==> src/rtl/uart_tx_fifo.sv <==
// Buffered UART transmitter: FIFO-fed frames, 5..9 data bits,
// optional parity, 1/1.5/2 stop bits, CTS gating and break.
module uart_tx_fifo #(
  parameter int DIV_WIDTH = 16,
  parameter int FIFO_AW   = 4
) (
  input  logic                 clk,
  input  logic                 rst,
  input  logic [2:0]           cfg_data_bits,
  input  logic                 cfg_parity_en,
  input  logic [1:0]           cfg_parity_mode,
  input  logic [1:0]           cfg_stop_bits,
  input  logic [DIV_WIDTH-1:0] cfg_divisor,
  input  logic                 wr_valid,
  output logic                 wr_ready,
  input  logic [8:0]           wr_data,
  input  logic                 cts_n,
  input  logic                 brk_req,
  output logic                 tx,
  output logic                 busy,
  output logic [FIFO_AW:0]     fifo_level
);

  localparam int DEPTH = 2 ** FIFO_AW;
  localparam logic [FIFO_AW:0] FULL = (FIFO_AW + 1)'(DEPTH);
  localparam logic [FIFO_AW:0] LV1 = (FIFO_AW + 1)'(1);
  localparam logic [FIFO_AW-1:0] P1 = FIFO_AW'(1);
  localparam logic [DIV_WIDTH:0] C1 = (DIV_WIDTH + 1)'(1);

  typedef enum logic [2:0] {
    IDLE, START, DATA, PARITY, STOP, BREAK, MARK
  } state_t;

  state_t state;

  logic [8:0]           mem [DEPTH];
  logic [FIFO_AW-1:0]   wptr;
  logic [FIFO_AW-1:0]   rptr;
  logic [FIFO_AW:0]     level;
  logic                 push;
  logic                 pop;
  logic                 can_start;
  logic [8:0]           head;

  logic [DIV_WIDTH:0]   cnt;
  logic [DIV_WIDTH-1:0] div_q;
  logic [1:0]           stop_q;
  logic                 par_en_q;
  logic                 par_q;
  logic [3:0]           left;
  logic [8:0]           sh;
  logic                 bit_end;

  logic [3:0]           nbits;
  logic [8:0]           mask;
  logic                 even;
  logic                 par_new;
  logic [DIV_WIDTH:0]   half;
  logic [DIV_WIDTH:0]   stop_load;

  assign wr_ready   = (level != FULL);
  assign push       = wr_valid && wr_ready;
  assign head       = mem[rptr];
  assign fifo_level = level;
  assign busy       = (state != IDLE) || (level != '0);
  assign can_start  = (level != '0) && !cts_n;
  assign bit_end    = (cnt == '0);

  // Frame start in IDLE, or chained straight out of STOP/MARK.
  assign pop = can_start && !brk_req &&
               ((state == IDLE) ||
                (((state == STOP) || (state == MARK)) && bit_end));

  assign nbits = (cfg_data_bits > 3'd4) ? 4'd9
               : {1'b0, cfg_data_bits} + 4'd5;
  assign mask  = ~(9'h1FF << nbits);
  assign even  = ^(head & mask);

  always_comb begin
    par_new = 1'b0;
    unique case (cfg_parity_mode)
      2'b00: par_new = 1'b0;
      2'b01: par_new = ~even;
      2'b10: par_new = even;
      2'b11: par_new = 1'b1;
    endcase
  end

  // Stop length minus one, in clk cycles.
  assign half = ({1'b0, div_q} + C1) >> 1;

  always_comb begin
    stop_load = {1'b0, div_q};
    unique case (stop_q)
      2'b00:   stop_load = {1'b0, div_q};
      2'b01:   stop_load = {1'b0, div_q} + half;
      default: stop_load = {div_q, 1'b1};
    endcase
  end

  always_ff @(posedge clk) begin
    if (push) mem[wptr] <= wr_data;
  end

  always_ff @(posedge clk) begin
    if (rst) begin
      wptr  <= '0;
      rptr  <= '0;
      level <= '0;
    end else begin
      if (push) wptr <= wptr + P1;
      if (pop)  rptr <= rptr + P1;
      unique case ({push, pop})
        2'b10:   level <= level + LV1;
        2'b01:   level <= level - LV1;
        default: level <= level;
      endcase
    end
  end

  always_ff @(posedge clk) begin
    if (rst) begin
      state    <= IDLE;
      tx       <= 1'b1;
      cnt      <= '0;
      div_q    <= '0;
      stop_q   <= '0;
      par_en_q <= 1'b0;
      par_q    <= 1'b0;
      left     <= '0;
      sh       <= '0;
    end else begin
      // Line level follows the state one cycle later.
      unique case (state)
        START, BREAK: tx <= 1'b0;
        DATA:         tx <= sh[0];
        PARITY:       tx <= par_q;
        default:      tx <= 1'b1;
      endcase

      if (pop) begin
        state    <= START;
        cnt      <= {1'b0, cfg_divisor};
        div_q    <= cfg_divisor;
        stop_q   <= cfg_stop_bits;
        par_en_q <= cfg_parity_en;
        par_q    <= par_new;
        left     <= nbits;
        sh       <= head & mask;
      end else begin
        unique case (state)
          IDLE: begin
            if (brk_req) state <= BREAK;
          end
          START: begin
            if (bit_end) begin
              state <= DATA;
              cnt   <= {1'b0, div_q};
            end else begin
              cnt <= cnt - C1;
            end
          end
          DATA: begin
            if (bit_end) begin
              sh   <= sh >> 1;
              left <= left - 4'd1;
              if (left == 4'd1) begin
                if (par_en_q) begin
                  state <= PARITY;
                  cnt   <= {1'b0, div_q};
                end else begin
                  state <= STOP;
                  cnt   <= stop_load;
                end
              end else begin
                cnt <= {1'b0, div_q};
              end
            end else begin
              cnt <= cnt - C1;
            end
          end
          PARITY: begin
            if (bit_end) begin
              state <= STOP;
              cnt   <= stop_load;
            end else begin
              cnt <= cnt - C1;
            end
          end
          STOP, MARK: begin
            if (bit_end) begin
              state <= brk_req ? BREAK : IDLE;
            end else begin
              cnt <= cnt - C1;
            end
          end
          BREAK: begin
            if (!brk_req) begin
              state <= MARK;
              cnt   <= {1'b0, div_q};
            end
          end
          default: state <= IDLE;
        endcase
      end
    end
  end

endmodule

==> config.mk <==
export PLATFORM = asap7
export DESIGN_NAME = uart_tx_fifo
export DESIGN_NICKNAME = d
export VERILOG_FILES = /design/src/rtl/uart_tx_fifo.sv
export SDC_FILE = /design/constraint.sdc
export NUM_CORES = 1
export LEC_CHECK = 0
export BUFFER_PORTS_ARGS = -buffer_cell BUFx3_ASAP7_75t_R
export CAP_MARGIN = 5
export CORE_ASPECT_RATIO = 0.8
export CORE_UTILIZATION = 43
export CORNER = BC
export CTS_BUF_LIST = BUFx8_ASAP7_75t_R BUFx16f_ASAP7_75t_R
export DETAILED_ROUTE_END_ITERATION = 7
export GPL_TIMING_DRIVEN = 0
export PLACE_DENSITY = 0.65
export SYNTH_ARGS = -nofsm -noshare
export SYNTH_HDL_FRONTEND = slang
export SYNTH_SLANG_ARGS = --single-unit
==> constraint.sdc <==
# times in ps, capacitances in fF
create_clock -name clk -period 379 [get_ports clk]
set_input_delay 56.85 -clock clk [delete_from_list [all_inputs] [get_ports clk]]
set_output_delay 56.85 -clock clk [all_outputs]
set_load 3 [all_outputs]
======== Word-level counts from Yosys, hierarchy flattened ========
Memory sizes are Yosys's and may differ from the RTL's. A register that Yosys moved wholly into a read port is not among the register bits.
Index checks and enable logic that the tools add are counted.
operators by class
  add/sub/neg operators ................... 9
  magnitude comparators ................... 1
  equality and inequality tests ........... 30
  shift operators ......................... 1
  multiplexer cells ....................... 35
  bitwise gates (word level) .............. 3
  reductions and logical operators ........ 30
operators by type and width
  kind                   number
  $mux 17                7
  $pmux 17 s5            1
  $pmux 17 s2            1
  $mux 3                 9
  $mux 9                 3
  $mux 4                 6
  $ne 3x3->1 const B     8
  $pmux 3 s6             1
  $add 16x1->17 const B  1
  $add 16x16->17         1
  $logic_not 17->1       1
  $sub 17x1->17 const B  1
  $mux 16                1
  $ne 2x2->1 const B     8
  $reduce_and 7->1       2
  $pmux 5 s2             1
  $reduce_bool 5->1      2
  $and 9x9->9            1
  $eq 3x3->1 const B     3
  $not 9->9              1
  $reduce_xor 9->1       1
  $shl 9x4->9 const A    1
  $add 4x1->4 const B    2
  $eq 2x1->1 const B     3
  other kinds (25)       43
storage, ports and cells
  register bits ........................... 67
  RAM bits ................................ 144
  input bits .............................. 38
  output and inout port bits .............. 8
  word-level logic and storage cells ...... 124
  memories ................................ 1
memory list
  memory  depth  width  read ports  clocked after memory_dff  write ports  line  text
  mem     16     9      1           1                         1            36    logic [8:0] mem [DEPTH];

======== Depth between registers and ports, before layout ========
Gate-level depths: netlist (run 1).
  word-level depth ........................ 8
  depth in mapped cells ................... 17
  gate-level depth less buffers ........... 14

======== Worst setup path after synthesis (run 1) ========
Ideal clock, no wire load.
  path kind ............................... reg2reg
  start point ............................. register cnt[1]
  end point ............................... register level[3] (netlist: fifo_level[3])
  library setup time ...................... 15.0 ps
  arrival ................................. 390.8 ps
  data required time ...................... 364.0 ps
  path slack .............................. -26.8 ps
  stages on the path, launching flop included .. 17
  buffers on the path ..................... 2
  clock period less this slack ............ 405.8 ps
  cell sequence ........................... DFFHQNx1 -> AND5x2 -> AND5x2 -> AND3x1 -> NAND2x1 -> OA21x2 -> NOR3x1 -> BUFx2 -> BUFx2 -> NAND2x1 -> FAx1 -> INVx1 -> FAx1 -> AND3x1 -> AO21x1 -> XNOR2x2 -> AND2x2
on the way
  longest elaborated chain between the ends .. 6
  elaborated cells between the ends (all ways) .. 8
  those cells by class .................... eq/ne: 2; mux: 1; reduce/logical: 5
RTL lines
  item                                             line  text
  from (decl)                                      45    logic [DIV_WIDTH:0] cnt;
  from (signal assigned)                           143   cnt <= {1'b0, cfg_divisor};
  from (signal assigned)                           158   cnt <= {1'b0, div_q};
  from (signal assigned)                           160   cnt <= cnt - C1;
  $logic_not 17->1 *                               67    assign bit_end = (cnt == '0);
  $logic_and 1x1->1 *                              72    (((state == STOP) || (state == MARK)) && bit_end));
  $logic_or 1x1->1 *                               71    ((state == IDLE) ||
  $logic_and 1x1->1 *                              70    assign pop = can_start && !brk_req &&
  $eq 2x1->1 or $eq 2x2->1 (tied branches)         113   unique case ({push, pop})
  $pmux 5 s2 or $reduce_bool 2->1 (tied branches)  n/a
  to (signal assigned)                             114   2'b10: level <= level + LV1;
  to (signal assigned)                             115   2'b01: level <= level - LV1;
  to (signal assigned)                             116   default: level <= level;
  to (decl)                                        39    logic [FIFO_AW:0] level;
Every way passes the cells marked *; elsewhere a longest branch is shown, timed or not.
A chain may end at the register's enable or synchronous reset.

======== Worst setup path after layout (run 1) ========
  start point ............................. register div_q[2]
  end point ............................... register cnt[10]
on the way
  longest elaborated chain between the ends .. 8
  elaborated cells between the ends (all ways) .. 9
  those cells by class .................... add/sub: 2; mux: 7
RTL lines
  item                    line  text
  from (decl)             46    logic [DIV_WIDTH-1:0] div_q;
  from (signal assigned)  144   div_q <= cfg_divisor;
  $add 16x1->17           90    assign half = ({1'b0, div_q} + C1) >> 1;
  $add 16x16->17 *        96    2'b01: stop_load = {1'b0, div_q} + half;
  $pmux 17 s2 *           94    unique case (stop_q)
  $mux 17                 168   if (par_en_q) begin
  $mux 17                 167   if (left == 4'd1) begin
  $mux 17                 164   if (bit_end) begin
  $pmux 17 s5 *           151   unique case (state)
  $mux 16 *               141   if (pop) begin
  to (signal assigned)    143
  to (signal assigned)    170   cnt <= {1'b0, div_q};
  to (signal assigned)    173   cnt <= stop_load;
Marks and branches as above.

==> results by stage, run 1 <==
Setup path:
- The worst register-to-register path begins at div_q[2]$_SDFFE_PP0P_.
- The startpoint kind of the worst setup timing path is a register.
- The worst-path maximum fanout is 10.
- The path depth of the worst reg2reg path is 13.
- The kind of end point of the critical path is a register.
- At the worst endpoint, the required time is 439 ps.
- The arrival time reported for the critical path endpoint is 426 ps.
- The worst register-to-register path has a setup slack of 13 ps.
- The startpoint of the most critical setup path is div_q[2]$_SDFFE_PP0P_.
- The critical path is of the register to register type.
- The capture point of the worst reg-to-reg path is cnt[10]$_SDFFE_PP0P_.

Cells and area:
- The multi-input combinational cells in the finished layout cover a total of 110.3 um^2.
- After filler insertion, the fill cell instance count of the layout stands at between 2000 and 2500.
- Relative to the synthesized area, the layout overhead comes to 7.107%.
- The final non-filler cell area is 201.3 um^2.
- The utilization of the core after routing is a little under half.
- The share of post-route cells with drive strength above 1 is between 30 and 40%.
- The net count of the finished layout is between 1500 and 2000.
- The sequential standard cell area is 62.72 um^2.
- The number of antenna diodes in the final layout is 0.

Global routing:
- Global routing consumed, over all layers together, 11.03% of the routing resources.
- Entering global routing, the biggest net connects 26 pins.
- The total overflow left after global routing is 0.
- The via count of the first global-routing pass was 12341.
- The first global-routing pass estimated 7268 um of wire.

Place:
- Detailed placement finished with a half-perimeter wire length of around 3600 um.
- Routability-driven placement finished with a final weighted congestion of 0.6234.
- Prior to clock tree synthesis, the placed netlist has a worst setup slack of -26.20 ps.
- Summing all placed instances gives a cell area of between 150 and 200 um^2.
- Input and output buffers added on the ports amount to 44.

Min path:
- The startpoint identified for the worst hold timing path is cfg_divisor[15].
- The kind of path behind the tightest hold check is input pin to register.
- The worst hold path was traced through 3 stages.
- For hold timing, the worst endpoint is div_q[15]$_SDFFE_PP0P_.

Clock network:
- No sink is reached through more buffers than the 3 on the longest clock path.
- For this design, the CTS-stage hold fixing added 0 buffers.
- Buffers inserted during clock tree synthesis total 13.
- The clock latency reported for the late side of the worst-skew pair is 64 ps.
- Clock-pin slew was measured on the worst setup and hold paths at 14 ps.
- The CTS tree is built.
- CTS built an H-tree with a depth of 1.
- The number of sinks on the clock net is about 220.
- The root buffer cell is BUFx8.

Synth:
- For this run, the leading register cell type out of synthesis is DFFHQNx1.
- When the netlist entered floorplanning its net count stood at 1586.
- In the synthesized netlist, the number of instances is 1545.
- Sorting the synthesized cells by area gives the leading types as DFFHQNx1 33%, AO21x1 10%, NOR2x1 8.9%.
- The per-instance average area after synthesis is between 0.1 and 0.15 um^2.
- Sorting the synthesized cells by how often they occur yields 215 x AO21x1, 215 x DFFHQNx1, 192 x NOR2x1.
- The flop and latch count out of synthesis is between 200 and 250.
- Of the synthesized area, sequential elements account for 33.36%.
- For this run, the number of Yosys warnings is 1.
- Counting flops with an async set or reset pin after synthesis yields a share of 0%.
- The largest total area in the synthesized netlist belongs to DFFHQNx1.
- The synthesized netlist contains 43 unique library cells.
- In this run the biggest area consumer among cell types represents 33.36% of the synthesized area.
- After synthesis the cells add up to 187.9 um^2.

Routing:
- After detailed routing, the average wire length per cell comes to 2.826 um.
- The detailed router placed roughly 15000 vias in this run.
- The first-pass iteration count of the detailed router is 4.
- The sum of routed wire length over all layers is 4942 um.
- After detailed routing, the number of remaining DRC violations is 0.
- The number of nets still failing antenna checks after routing is 0.
- In the routed layout, each cell is associated on average with a via count of about 8.4.
- The first routing iteration left 405 violations.

Run status:
- The run finished with clean final reports.

Pwr:
- Across the VDD grid, the largest voltage drop is 4324 uV.
- Of the total power, combinational logic draws between 40% and 50%.
- The power density over cell area is around 18000 mW/mm^2.
- The static leakage is 137.6 nW.
- The overall power consumption is 0.003586 W.
- The power spent charging and discharging nets is ~0.0013 W.
- Registers are responsible for between 30% and 40% of the overall power.
- The internal portion of the total power is 0.002329 W.
- The switching part of the total power is around a third.
- The share of total power in the clock network is 18.3%.

STA:
- Setup violations remaining at the end of the flow were counted as 0.
- Of the available clock period, the critical path in the final layout requires 96.66%.
- The relative max-transition margin is roughly 78%.
- Static timing analysis puts the maximum clock frequency at 2730 MHz.
- The hold violation total from the final report is 0.
- The setup skew after layout is 6.027 ps.
- The worst-margin pin slew is 71.97 ps.
- The number of max-slew violations in the final report is 0.
- Once routing completed, OpenROAD measured the worst setup slack at 12.65 ps.
- The time the final worst path needs with I/O delays and setup is 366.4 ps.

Floorplan:
- 46 I/O pins were placed.
- The core box area is between 400 and 500 um^2.
- The starting utilization of the core area is a little over two fifths.
- Row generation in the floorplan step produced ~70 rows.
- The die is 25.37 um wide.
- The area of the die is around 530 um^2.
- The die height is around 21 um.

Flow run:
- The number of max-cap violations is 0.
-- stage by stage --
step	instances	setup TNS (ps)	hold WS [ps]
finish	1749	0	8.619
global route	1749	-0.3065	6.661
CTS	1746	0	6.118
detailed placement	1725	-28.40	46.73
global placement	1725	-30.62	46.81
floorplan	1545	0	43.14
-- power by group through the flow --
stage          Combinational, W  Clock (W)  Sequential [W]
2_1_floorplan           0.00142          0         0.00129
3_3_place_gp            0.00162          0         0.00131
3_5_place_dp            0.00162          0         0.00131
4_1_cts                 0.00163   0.000657         0.00128
5_1_grt                 0.00171   0.000683         0.00129
6_report                0.00165   0.000655         0.00128
-- final cells by class --
type | count | share of cell area (%)
well taps | 136 | 1.970
clock buffers | 17 | 2.275
inverters | 125 | 2.731
plain buffers | 120 | 4.832
repair buffers | 48 | 2.086
multi-input cells | 1084 | 54.81
clock inverters | 4 | 0.1376
flip-flops and latches | 215 | 31.16
-- registers in the layout, summed over array words and instances, names as in the netlist, named ones only --
| signal | flops |
|---|---|
| stop_q | 2 |
| wptr | 4 |
| mem | 144 |
| cnt | 17 |
| tx | 1 |
| sh | 9 |
| fifo_level | 5 |
| left | 4 |
| par_q | 1 |
| rptr | 4 |
| div_q | 16 |
| state | 3 |
| par_en_q | 1 |
-- worst max-delay path: stages (launching register included) --
cell	delay [ps]
DFFHQNx1	41
BUFx2	28
INVx1	27
XNOR2x2	33
FAx1	38
AOI21x1	12
AO221x1	31
OA21x2	17
OR3x1	27
OA21x2	26
XNOR2x1	17
AO21x1	14
OA211x2	27
OA211x2	22
-- worst max-delay path by stage --
stage,end,slack (ps),cells past startpoint
after floorplan,fifo_level[3]$_SDFFE_PP0P_,1,17
after global placement,fifo_level[3]$_SDFFE_PP0P_,-27,16
after detailed placement,fifo_level[3]$_SDFFE_PP0P_,-26,16
after CTS,fifo_level[3]$_SDFFE_PP0P_,6,16
after global routing,fifo_level[3]$_SDFFE_PP0P_,-0.3,16
final,cnt[10]$_SDFFE_PP0P_,13,13
-- timing repair --
item	CTS	global route
pin swaps	1	3
resized for setup	2	1
gates cloned	0	0
setup buffers	1	3
setup endpoints to repair	1	1
-- layer usage --
metal	wire (um)	vias to the layer above	track usage [%]	part of all wire [%]
M4	679	51	3.533	14
M6	0	0	0	0
M1	-	5410	-	-
M2	2204	8088	31.53	45
M5	59	2	1.044	1.2
M7	0	-	0	0
M3	1998	1107	18.13	40
-- layout by cell type, fill, tap and decap left out, types with 11 or more instances in the layout --
cell      instances
OR4x1            14
AOI21x1          16
AND2x2           50
OAI21x1          25
AO221x1          15
INVx1           124
BUFx16f          11
AO21x1          215
DFFHQNx1        213
OA211x2         103
BUFx2           103
AND3x1           46
XNOR2x2          38
OR3x1            57
BUFx3            56
OA21x2           59
XOR2x2           12
OR2x2            23
NOR2x1          192
AND4x1           19
NAND2x1         127
-- cells by family (layout without fill, tap and decap cells) --
| logic type | Yosys count | after routing | share of synthesized area [%] |
|---|---|---|---|
| AND/OR/NAND/NOR | 547 | 547 | 26.43 |
| buffers and inverters | 246 | 314 | 8.038 |
| XOR/XNOR | 52 | 52 | 4.453 |
| AO/OA/AOI/OAI | 482 | 482 | 27.40 |
| adder cells (fa/ha/maj) | 3 | 3 | 0.3259 |
| flip-flops | 215 | 215 | 33.36 |
Note: power is estimated with default switching activity, not from simulation.
==> inputs of run 2 (changes only) <==
--- a/config.mk
+++ b/config.mk
@@ -8,12 +8,12 @@
 export BUFFER_PORTS_ARGS = -buffer_cell BUFx3_ASAP7_75t_R
 export CAP_MARGIN = 5
 export CORE_ASPECT_RATIO = 0.8
-export CORE_UTILIZATION = 43
+export CORE_UTILIZATION = 56
 export CORNER = BC
 export CTS_BUF_LIST = BUFx8_ASAP7_75t_R BUFx16f_ASAP7_75t_R
 export DETAILED_ROUTE_END_ITERATION = 7
 export GPL_TIMING_DRIVEN = 0
-export PLACE_DENSITY = 0.65
+export PLACE_DENSITY = 0.8
 export SYNTH_ARGS = -nofsm -noshare
 export SYNTH_HDL_FRONTEND = slang
 export SYNTH_SLANG_ARGS = --single-unit
==> run 2 against run 1 <==
  * Largest cell class unchanged
  * Total power increased by 1.6%
  * Clock power increased by 10%
  * Sequential share of layout area decreased by 0.14 points
  * Clock skew decreased by 0.65 ps
  * First-iteration DRC count decreased by 17%
  * Die area decreased by 21%
  * Global-route usage increased by 2.3 points
==> results by stage, run 2 (same netlist as run 1, synthesis figures left out) <==
Global routing:
- The pin count of the biggest net entering global routing is 20 (-23%).
- The first-pass GRT wire length is 7021 um (-3.4%).
- The overall overflow remaining after global route is 0 (unchanged).
- The via count of the first global-routing pass was 12613 (+2.2%).
- The total track usage is 13.33% (+2.3 points).

Setup path:
- Walking the worst path, the cells encountered are BUFx2 > INVx1 > XNOR2x2 > FAx1 > AOI21x1 > AO221x1 > OA21x2 > OR3x1 > OA21x2 > XNOR2x1 > AO21x1 > OA211x2 > OA211x2.
- The kind of end point of the critical path is a register.
- The path depth of the worst reg2reg path came to 13 (unchanged).
- The startpoint kind of the worst setup timing path is a register.
- The slowest stage of the critical path belongs to the cell DFFHQNx1.
- The data required time of the worst path is 441 ps (+2 ps).
- The highest cell delay on the worst timing path came to 42 ps (about the same).
- The worst-path maximum fanout is 10 (unchanged).
- The class of the most critical setup path is register to register.
- The worst register-to-register path ends at cnt[10]$_SDFFE_PP0P_.
- The dominant delay contributor by cell family on the critical path is compound AO/OA/AOI/OAI gates.
- The setup slack on the worst flop-to-flop path is 4 ps (-9 ps).
- The arrival time reported for the critical path endpoint is 437 ps (+11 ps).
- The worst register-to-register path begins at div_q[2]$_SDFFE_PP0P_.
- The total number of cells along the worst setup path came to 13 (unchanged).
- The count of buffer and inverter cells on the critical path was 2 (unchanged).

Clock network:
- The clock latency reported for the late side of the worst-skew pair is 65 ps (about the same).
- The depth of the CTS H-tree is 1 (unchanged).
- The CTS buffer count is 25 (+12).
- The clock edge transition at the registers on the reported setup and hold paths is 14 ps (about the same).
- The number of sinks on the clock net is 215 (unchanged).
- The CTS tree is built.
- The cts-stage hold buffer count is 0 (unchanged).
- The worst-case clock buffer depth was 3 (unchanged).
- The root buffer cell is BUFx8.

Cells and area:
- The share of post-route cells with drive strength above 1 is 31.40% (+0.21 points).
- The non-filler instance count after layout is 1754 (+0.29%).
- The register with the highest flop count is mem.
- The sequential standard cell area is 62.69 um^2 (about the same).
- The largest registers in the layout are mem x144, cnt x17, div_q x16.
- The area growth from synthesis to layout is 7.541%.
- The filler cell count is 1747 (-22%).
- The net count of the finished layout is 1658 (+0.61%).
- The utilization of the core after routing is 61.12% (+14 points).
- The number of antenna cells inserted is 0 (unchanged).
- The multi-input gate area in the final layout is 110.3 um^2 (unchanged).
- The top cell types in the final layout, fill and taps aside, are 215 x AO21x1, 215 x DFFHQNx1, 192 x NOR2x1.
- The number of flip-flops in the largest register is 144 (unchanged).

Routing:
- The top layer used by detailed routing is M5.
- The via density per instance is 8.383 (about the same).
- The average routed wire per standard cell came to 2.668 um (-5.6%).
- The DRC violations left is 0 (unchanged).
- The first-pass iteration count of the detailed router is 4 (unchanged).
- The routed via count is 14703 (+0.31%).
- The routed length on M3 was 1945 um (-2.7%).
- The number of nets still failing antenna checks after routing was 0 (unchanged).
- The M2 wire length came to 1779 um (-19%).
- The sum of routed wire length over all layers is 4679 um (-5.3%).
- The DRC marker count from the first detailed-route iteration is 335 (-17%).
- The wire length on M4 is 868 um (+28%).

Pwr:
- The static leakage is 138.0 nW (+0.29%).
- The power density over cell area is 18040 mW/mm^2 (+1.2%).
- The maximum VDD drop is 7641 uV (+77%).

Place:
- The instance count after placement with tap cells included is 1709 (-0.93%).
- The total half-perimeter wirelength after legalization and detailed placement was 3430 um (-5.8%).
- The final weighted congestion of routability-driven global placement was 0.6282 (+0.77%).
- The port buffer count was 44 (unchanged).

STA:
- Setup repair after global routing left no endpoint under its margin.
- The post-route fraction of the period consumed by the critical path came to 99.01% (+2.4 points).
- The worst-margin pin slew came to 73.31 ps (+1.340 ps).
- The number of max-slew violations in the final report is 0 (unchanged).
- The maximum clock rate was 2665 MHz (-2.4%).
- The relative max-transition margin is 77.09% (-0.42 points).
- The hold violation total from the final report was 0 (unchanged).
- The final setup violation count is 0 (unchanged).
- The time the final worst path needs with I/O delays and setup was 375.3 ps (+8.912 ps).
- The setup skew after layout is 5.374 ps (-0.6526 ps).

Floorplan:
- The core box area is 330.7 um^2 (-23%).
- The die height is 18.38 um (-11%).
- The die span in x is 22.48 um (-11%).
- The count of pins on the block boundary was 46 (unchanged).
- The area of the die was 413.3 um^2 (-21%).
- The starting utilization of the core area is 56.83% (+13 points).
- The number of core rows is 60 (-12%).

Run status:
- The flow ran to the end, and the final reports show no timing, DRC or antenna violations.

Flow run:
- The number of max-cap violations is 0 (unchanged).

Min path:
- In this run the worst hold path is classified as input pin to register.
- The origin of the worst min-delay path is cfg_divisor[15].
- The sink of the worst hold path is div_q[15]$_SDFFE_PP0P_.
- The number of cells traversed by the worst hold path is 3 (unchanged).
## run 2: cell types whose count changed in the layout (fill, tap and decap cells not counted), sizes merged
cell  change
BUF      +12
INV       +9
## run 2: report_power, final
group          leakage [nW]  total, W  switching (W)  internal (W)
sequential             30.8   0.00128       0.000147       0.00113
clock                  5.34  0.000722       0.000322      0.000400
combinational           102   0.00164       0.000790      0.000853
## run 2: final cells by class
type                            count  area share, %
Sequential cell                   215          31.02
Timing Repair Buffer               46          1.991
Inverter                          125          2.720
Buffer                            120          4.812
Multi-Input combinational cell   1084          54.58
Clock buffer                       31          2.828
Clock inverter                     13         0.3102
Tap cell                          120          1.731
## run 2: repair_timing
action | 4_1_cts | 5_1_grt
setup buffers | 1 | 1
resized for setup | 0 | 1
endpoints found under the setup margin | 2 | 1
pin swaps | 1 | 4
gates cloned | 0 | 0
## run 2: worst register-to-register path, stage delays in order, from the launching register on
cell,delay [ps]
DFFHQNx1,42
BUFx2,30
INVx1,30
XNOR2x2,34
FAx1,39
AOI21x1,13
AO221x1,31
OA21x2,18
OR3x1,27
OA21x2,26
XNOR2x1,18
AO21x1,15
OA211x2,28
OA211x2,23
## run 2: worst max path at each step
stage	from	end	slack, ps
after global placement	cnt[3]$_SDFFE_PP0P_	fifo_level[3]$_SDFFE_PP0P_	-26
after floorplan	cnt[0]$_SDFFE_PP0P_	fifo_level[3]$_SDFFE_PP0P_	1
after global routing	div_q[2]$_SDFFE_PP0P_	cnt[10]$_SDFFE_PP0P_	0.5
after detailed placement	cnt[3]$_SDFFE_PP0P_	fifo_level[3]$_SDFFE_PP0P_	-28
final	div_q[2]$_SDFFE_PP0P_	cnt[10]$_SDFFE_PP0P_	4
after CTS	cnt[0]$_SDFFE_PP0P_	fifo_level[3]$_SDFFE_PP0P_	2
## run 2: layer usage
metal	vias to the layer above	track usage, %
M7	-	0
M3	1346	22.85
M5	0	1.778
M6	0	0
M2	7813	36.29
M1	5439	-
M4	105	4.769
## run 2: metrics by stage
step	setup WS [ps]	total power, W	TNS [ps]	hold slack [ps]	cell area, um^2
2_1_floorplan	1.216	0.002711	0	43.14	188.2
5_1_grt	0.4974	0.003730	0	6.093	202.1
3_5_place_dp	-28.05	0.002921	-33.79	46.87	195.6
3_3_place_gp	-26.29	0.002906	-29.80	46.72	195.6
6_report	3.735	0.003645	0	6.796	202.1
4_1_cts	2.129	0.003620	0	5.716	201.9
==> inputs of run 3 (changes only) <==
--- a/config.mk
+++ b/config.mk
@@ -7,8 +7,10 @@
 export LEC_CHECK = 0
 export BUFFER_PORTS_ARGS = -buffer_cell BUFx3_ASAP7_75t_R
 export CAP_MARGIN = 5
+export CELL_PAD_IN_SITES_DETAIL_PLACEMENT = 0
+export CELL_PAD_IN_SITES_GLOBAL_PLACEMENT = 2
 export CORE_ASPECT_RATIO = 0.8
-export CORE_UTILIZATION = 56
+export CORE_UTILIZATION = 37
 export CORNER = BC
 export CTS_BUF_LIST = BUFx8_ASAP7_75t_R BUFx16f_ASAP7_75t_R
 export DETAILED_ROUTE_END_ITERATION = 7
==> run 3 against run 2 <==
  * Core utilization shrank 21 points
  * Wire length is 13% higher
  * Cell area grew 0.84%
  * Largest cell class unchanged
  * Largest power group unchanged
==> results by stage, run 3 (same netlist as run 1, synthesis figures left out) <==
Clock network:
- The CTS tree is built.
- The root buffer cell is BUFx8.
- The worst-case clock buffer depth is 3 (unchanged).
- The clock latency reported for the late side of the worst-skew pair is 66 ps (about the same).
- The clock edge transition at the registers on the reported setup and hold paths was 15 ps (about the same).
- The number of sinks on the clock net came to 215 (unchanged).
- The depth of the CTS H-tree is 1 (unchanged).
- The cts-stage hold buffer count is 0 (unchanged).
- The CTS buffer count is 14 (-44%).

Pwr:
- The maximum VDD drop is 4608 uV (-40%).
- The overall power consumption was 0.003660 W (+0.40%).
- The static leakage is 138.4 nW (+0.29%).
- The power density over cell area is 17960 mW/mm^2 (-0.44%).

Routing:
- The average routed wire per standard cell is 2.929 um (+9.8%).
- The DRC violations left was 0 (unchanged).
- The number of nets still failing antenna checks after routing is 0 (unchanged).
- The DRC marker count from the first detailed-route iteration is 308 (-8.1%).
- The routed via count is 14625 (-0.53%).
- The first-pass iteration count of the detailed router is 4 (unchanged).
- The via density per instance is 8.102 (-3.3%).
- The sum of routed wire length over all layers is 5286 um (+13%).

Floorplan:
- The count of pins on the block boundary is 46 (unchanged).
- The area of the die is 602.6 um^2 (+46%).
- The number of core rows came to 74 (+23%).
- The die span in x came to 27.20 um (+21%).
- The starting utilization of the core area was 37.38% (-19 points).
- The core box area was 502.8 um^2 (+52%).
- The die height was 22.16 um (+21%).

Cells and area:
- Ranked by flip-flop count, first place goes to mem.
- Relative to the synthesized area, the layout overhead comes to 8.441%.
- In the layout the commonest cells are 215 x AO21x1, 214 x DFFHQNx1, 192 x NOR2x1.
- The non-filler instance count after layout came to 1805 (+2.9%).
- The net count of the finished layout was 1652 (-0.36%).
- In the final layout, the registers with the most flip-flops are mem x144, cnt x17, div_q x16.
- The share of post-route cells with drive strength above 1 is 31.44% (+0.044 points).
- The most common cell after layout, fill and taps aside is AO21x1.
- The number of antenna cells inserted is 0 (unchanged).
- The final non-filler cell area is 203.8 um^2 (+0.84%).
- The number of flip-flops in the largest register is 144 (unchanged).

STA:
- The hold violation total from the final report is 0 (unchanged).
- The final setup violation count was 0 (unchanged).
- The worst-margin pin slew was 70.17 ps (-3.134 ps).
- Setup repair after global routing left no endpoint under its margin.
- The number of max-slew violations in the final report is 0 (unchanged).
- The relative max-transition margin was 78.07% (+0.98 points).
- The post-route fraction of the period consumed by the critical path is 94.94% (-4.1 points).
- The time the final worst path needs with I/O delays and setup is 359.8 ps (-15.45 ps).
- The minimum setup slack in the final design is 19.18 ps (+15.45 ps).
- The maximum clock rate is 2779 MHz (+4.3%).
- The setup skew after layout is 6.748 ps (+1.373 ps).

Setup path:
- The arrival time reported for the critical path endpoint is 422 ps (-15 ps).
- The data required time of the worst path is 441 ps (about the same).
- The startpoint kind of the worst setup timing path is a register.
- The kind of end point of the critical path is a register.
- The critical path is of the register to register type.
- The worst-path maximum fanout came to 10 (unchanged).

Flow run:
- The number of max-cap violations is 0 (unchanged).

Place:
- The port buffer count was 44 (unchanged).
- The worst slack after detailed placement is -27.96 ps (+0.08220 ps).
- The instance count after placement with tap cells included came to 1775 (+3.9%).
- The total half-perimeter wirelength after legalization and detailed placement was 3884 um (+13%).
- The final weighted congestion of routability-driven global placement is 0.6021 (-4.2%).
- The total cell area at the placement stage is 197.5 um^2 (+0.98%).

Run status:
- The run finished with clean final reports.

Global routing:
- The first-pass GRT wire length was 7574 um (+7.9%).
- The total track usage was 10.30% (-3.0 points).
- The overall overflow remaining after global route is 0 (unchanged).
- The pin count of the biggest net entering global routing is 27 (+35%).
- The via count of the first global-routing pass is 12248 (-2.9%).

Min path:
- The kind of path behind the tightest hold check is input pin to register.
## run 3: cell count changes in the layout (fill, tap and decap cells not counted)
| cell | before | now |
|---|---|---|
| BUFx8 | 29 | 4 |
| BUFx16f | 2 | 13 |
| INVx1 | 133 | 123 |
| BUFx3 | 54 | 59 |
| INVx5 | 0 | 3 |
| BUFx12f | 2 | 1 |
| BUFx6f | 6 | 7 |
| CKINVDCx14 | 0 | 1 |
| DFFHQNx1 | 215 | 214 |
| DFFHQNx2 | 0 | 1 |
## run 3: repair_timing
action	CTS	global route
pin swaps	3	4
setup buffers	2	5
gates resized for setup	1	0
setup endpoints to repair	2	4
## run 3: path summary, 6_finish.rpt
kind	start	endpoint	slack (ps)	cells after the start
max	div_q[2]$_SDFFE_PP0P_	cnt[10]$_SDFFE_PP0P_	19	14
min	cfg_divisor[15]	div_q[15]$_SDFFE_PP0P_	7	3
max reg2reg	div_q[2]$_SDFFE_PP0P_	cnt[10]$_SDFFE_PP0P_	19	14
min reg2reg	rptr[1]$_SDFFE_PP0P_	register	47	2
## run 3: worst max-delay path, cell delays in order, from the launching register on
cell      delay [ps]
DFFHQNx1          41
BUFx2             29
INVx1             28
XNOR2x2           32
FAx1              15
BUFx3             21
AOI21x1            7
AO221x1           29
OA21x2            17
OR3x1             27
OA21x2            25
XNOR2x1           18
AO21x1            15
OA211x2           27
OA211x2           22
## run 3: layout make-up
| type | count | area (um^2) |
|---|---|---|
| Buffer | 120 | 9.608 |
| Clock buffer | 17 | 4.870 |
| Clock inverter | 7 | 0.9040 |
| Fill cell | 2497 | 299.0 |
| Inverter | 125 | 5.497 |
| Multi-Input combinational cell | 1084 | 110.3 |
| Sequential cell | 215 | 62.71 |
| Tap cell | 186 | 5.424 |
| Timing Repair Buffer | 51 | 4.461 |
## run 3: power by group
| part | internal [W] | switching [W] | leakage [nW] | total, W |
|---|---|---|---|---|
| Clock | 0.000374 | 0.000347 | 5.44 | 0.000721 |
| Combinational | 0.000859 | 0.000803 | 102 | 0.00166 |
| Sequential | 0.00113 | 0.000145 | 30.8 | 0.00128 |
## run 3: metal layers
| metal | share of wire (%) | routed length (um) | up-vias | track usage (%) |
|---|---|---|---|---|
| M6 | 0 | 0 | 2 | 0 |
| M5 | 1.0 | 54 | 2 | 0.8921 |
| M7 | 0.019 | 1 | - | 0 |
| M4 | 11 | 574 | 65 | 2.887 |
| M3 | 40 | 2109 | 947 | 17.29 |
| M2 | 48 | 2545 | 8189 | 29.48 |
| M1 | - | - | 5420 | - |
## run 3: per-stage QoR
stage / setup TNS (ps) / utilization (%) / hold WS (ps)
detailed placement: -32.62 / 39.28 / 47.63
global route: 0 / 40.53 / 1.972
floorplan: 0 / - / 43.14
finish: 0 / 40.53 / 6.772
CTS: 0 / 40.47 / 4.532
global placement: -36.81 / 39.28 / 46.88
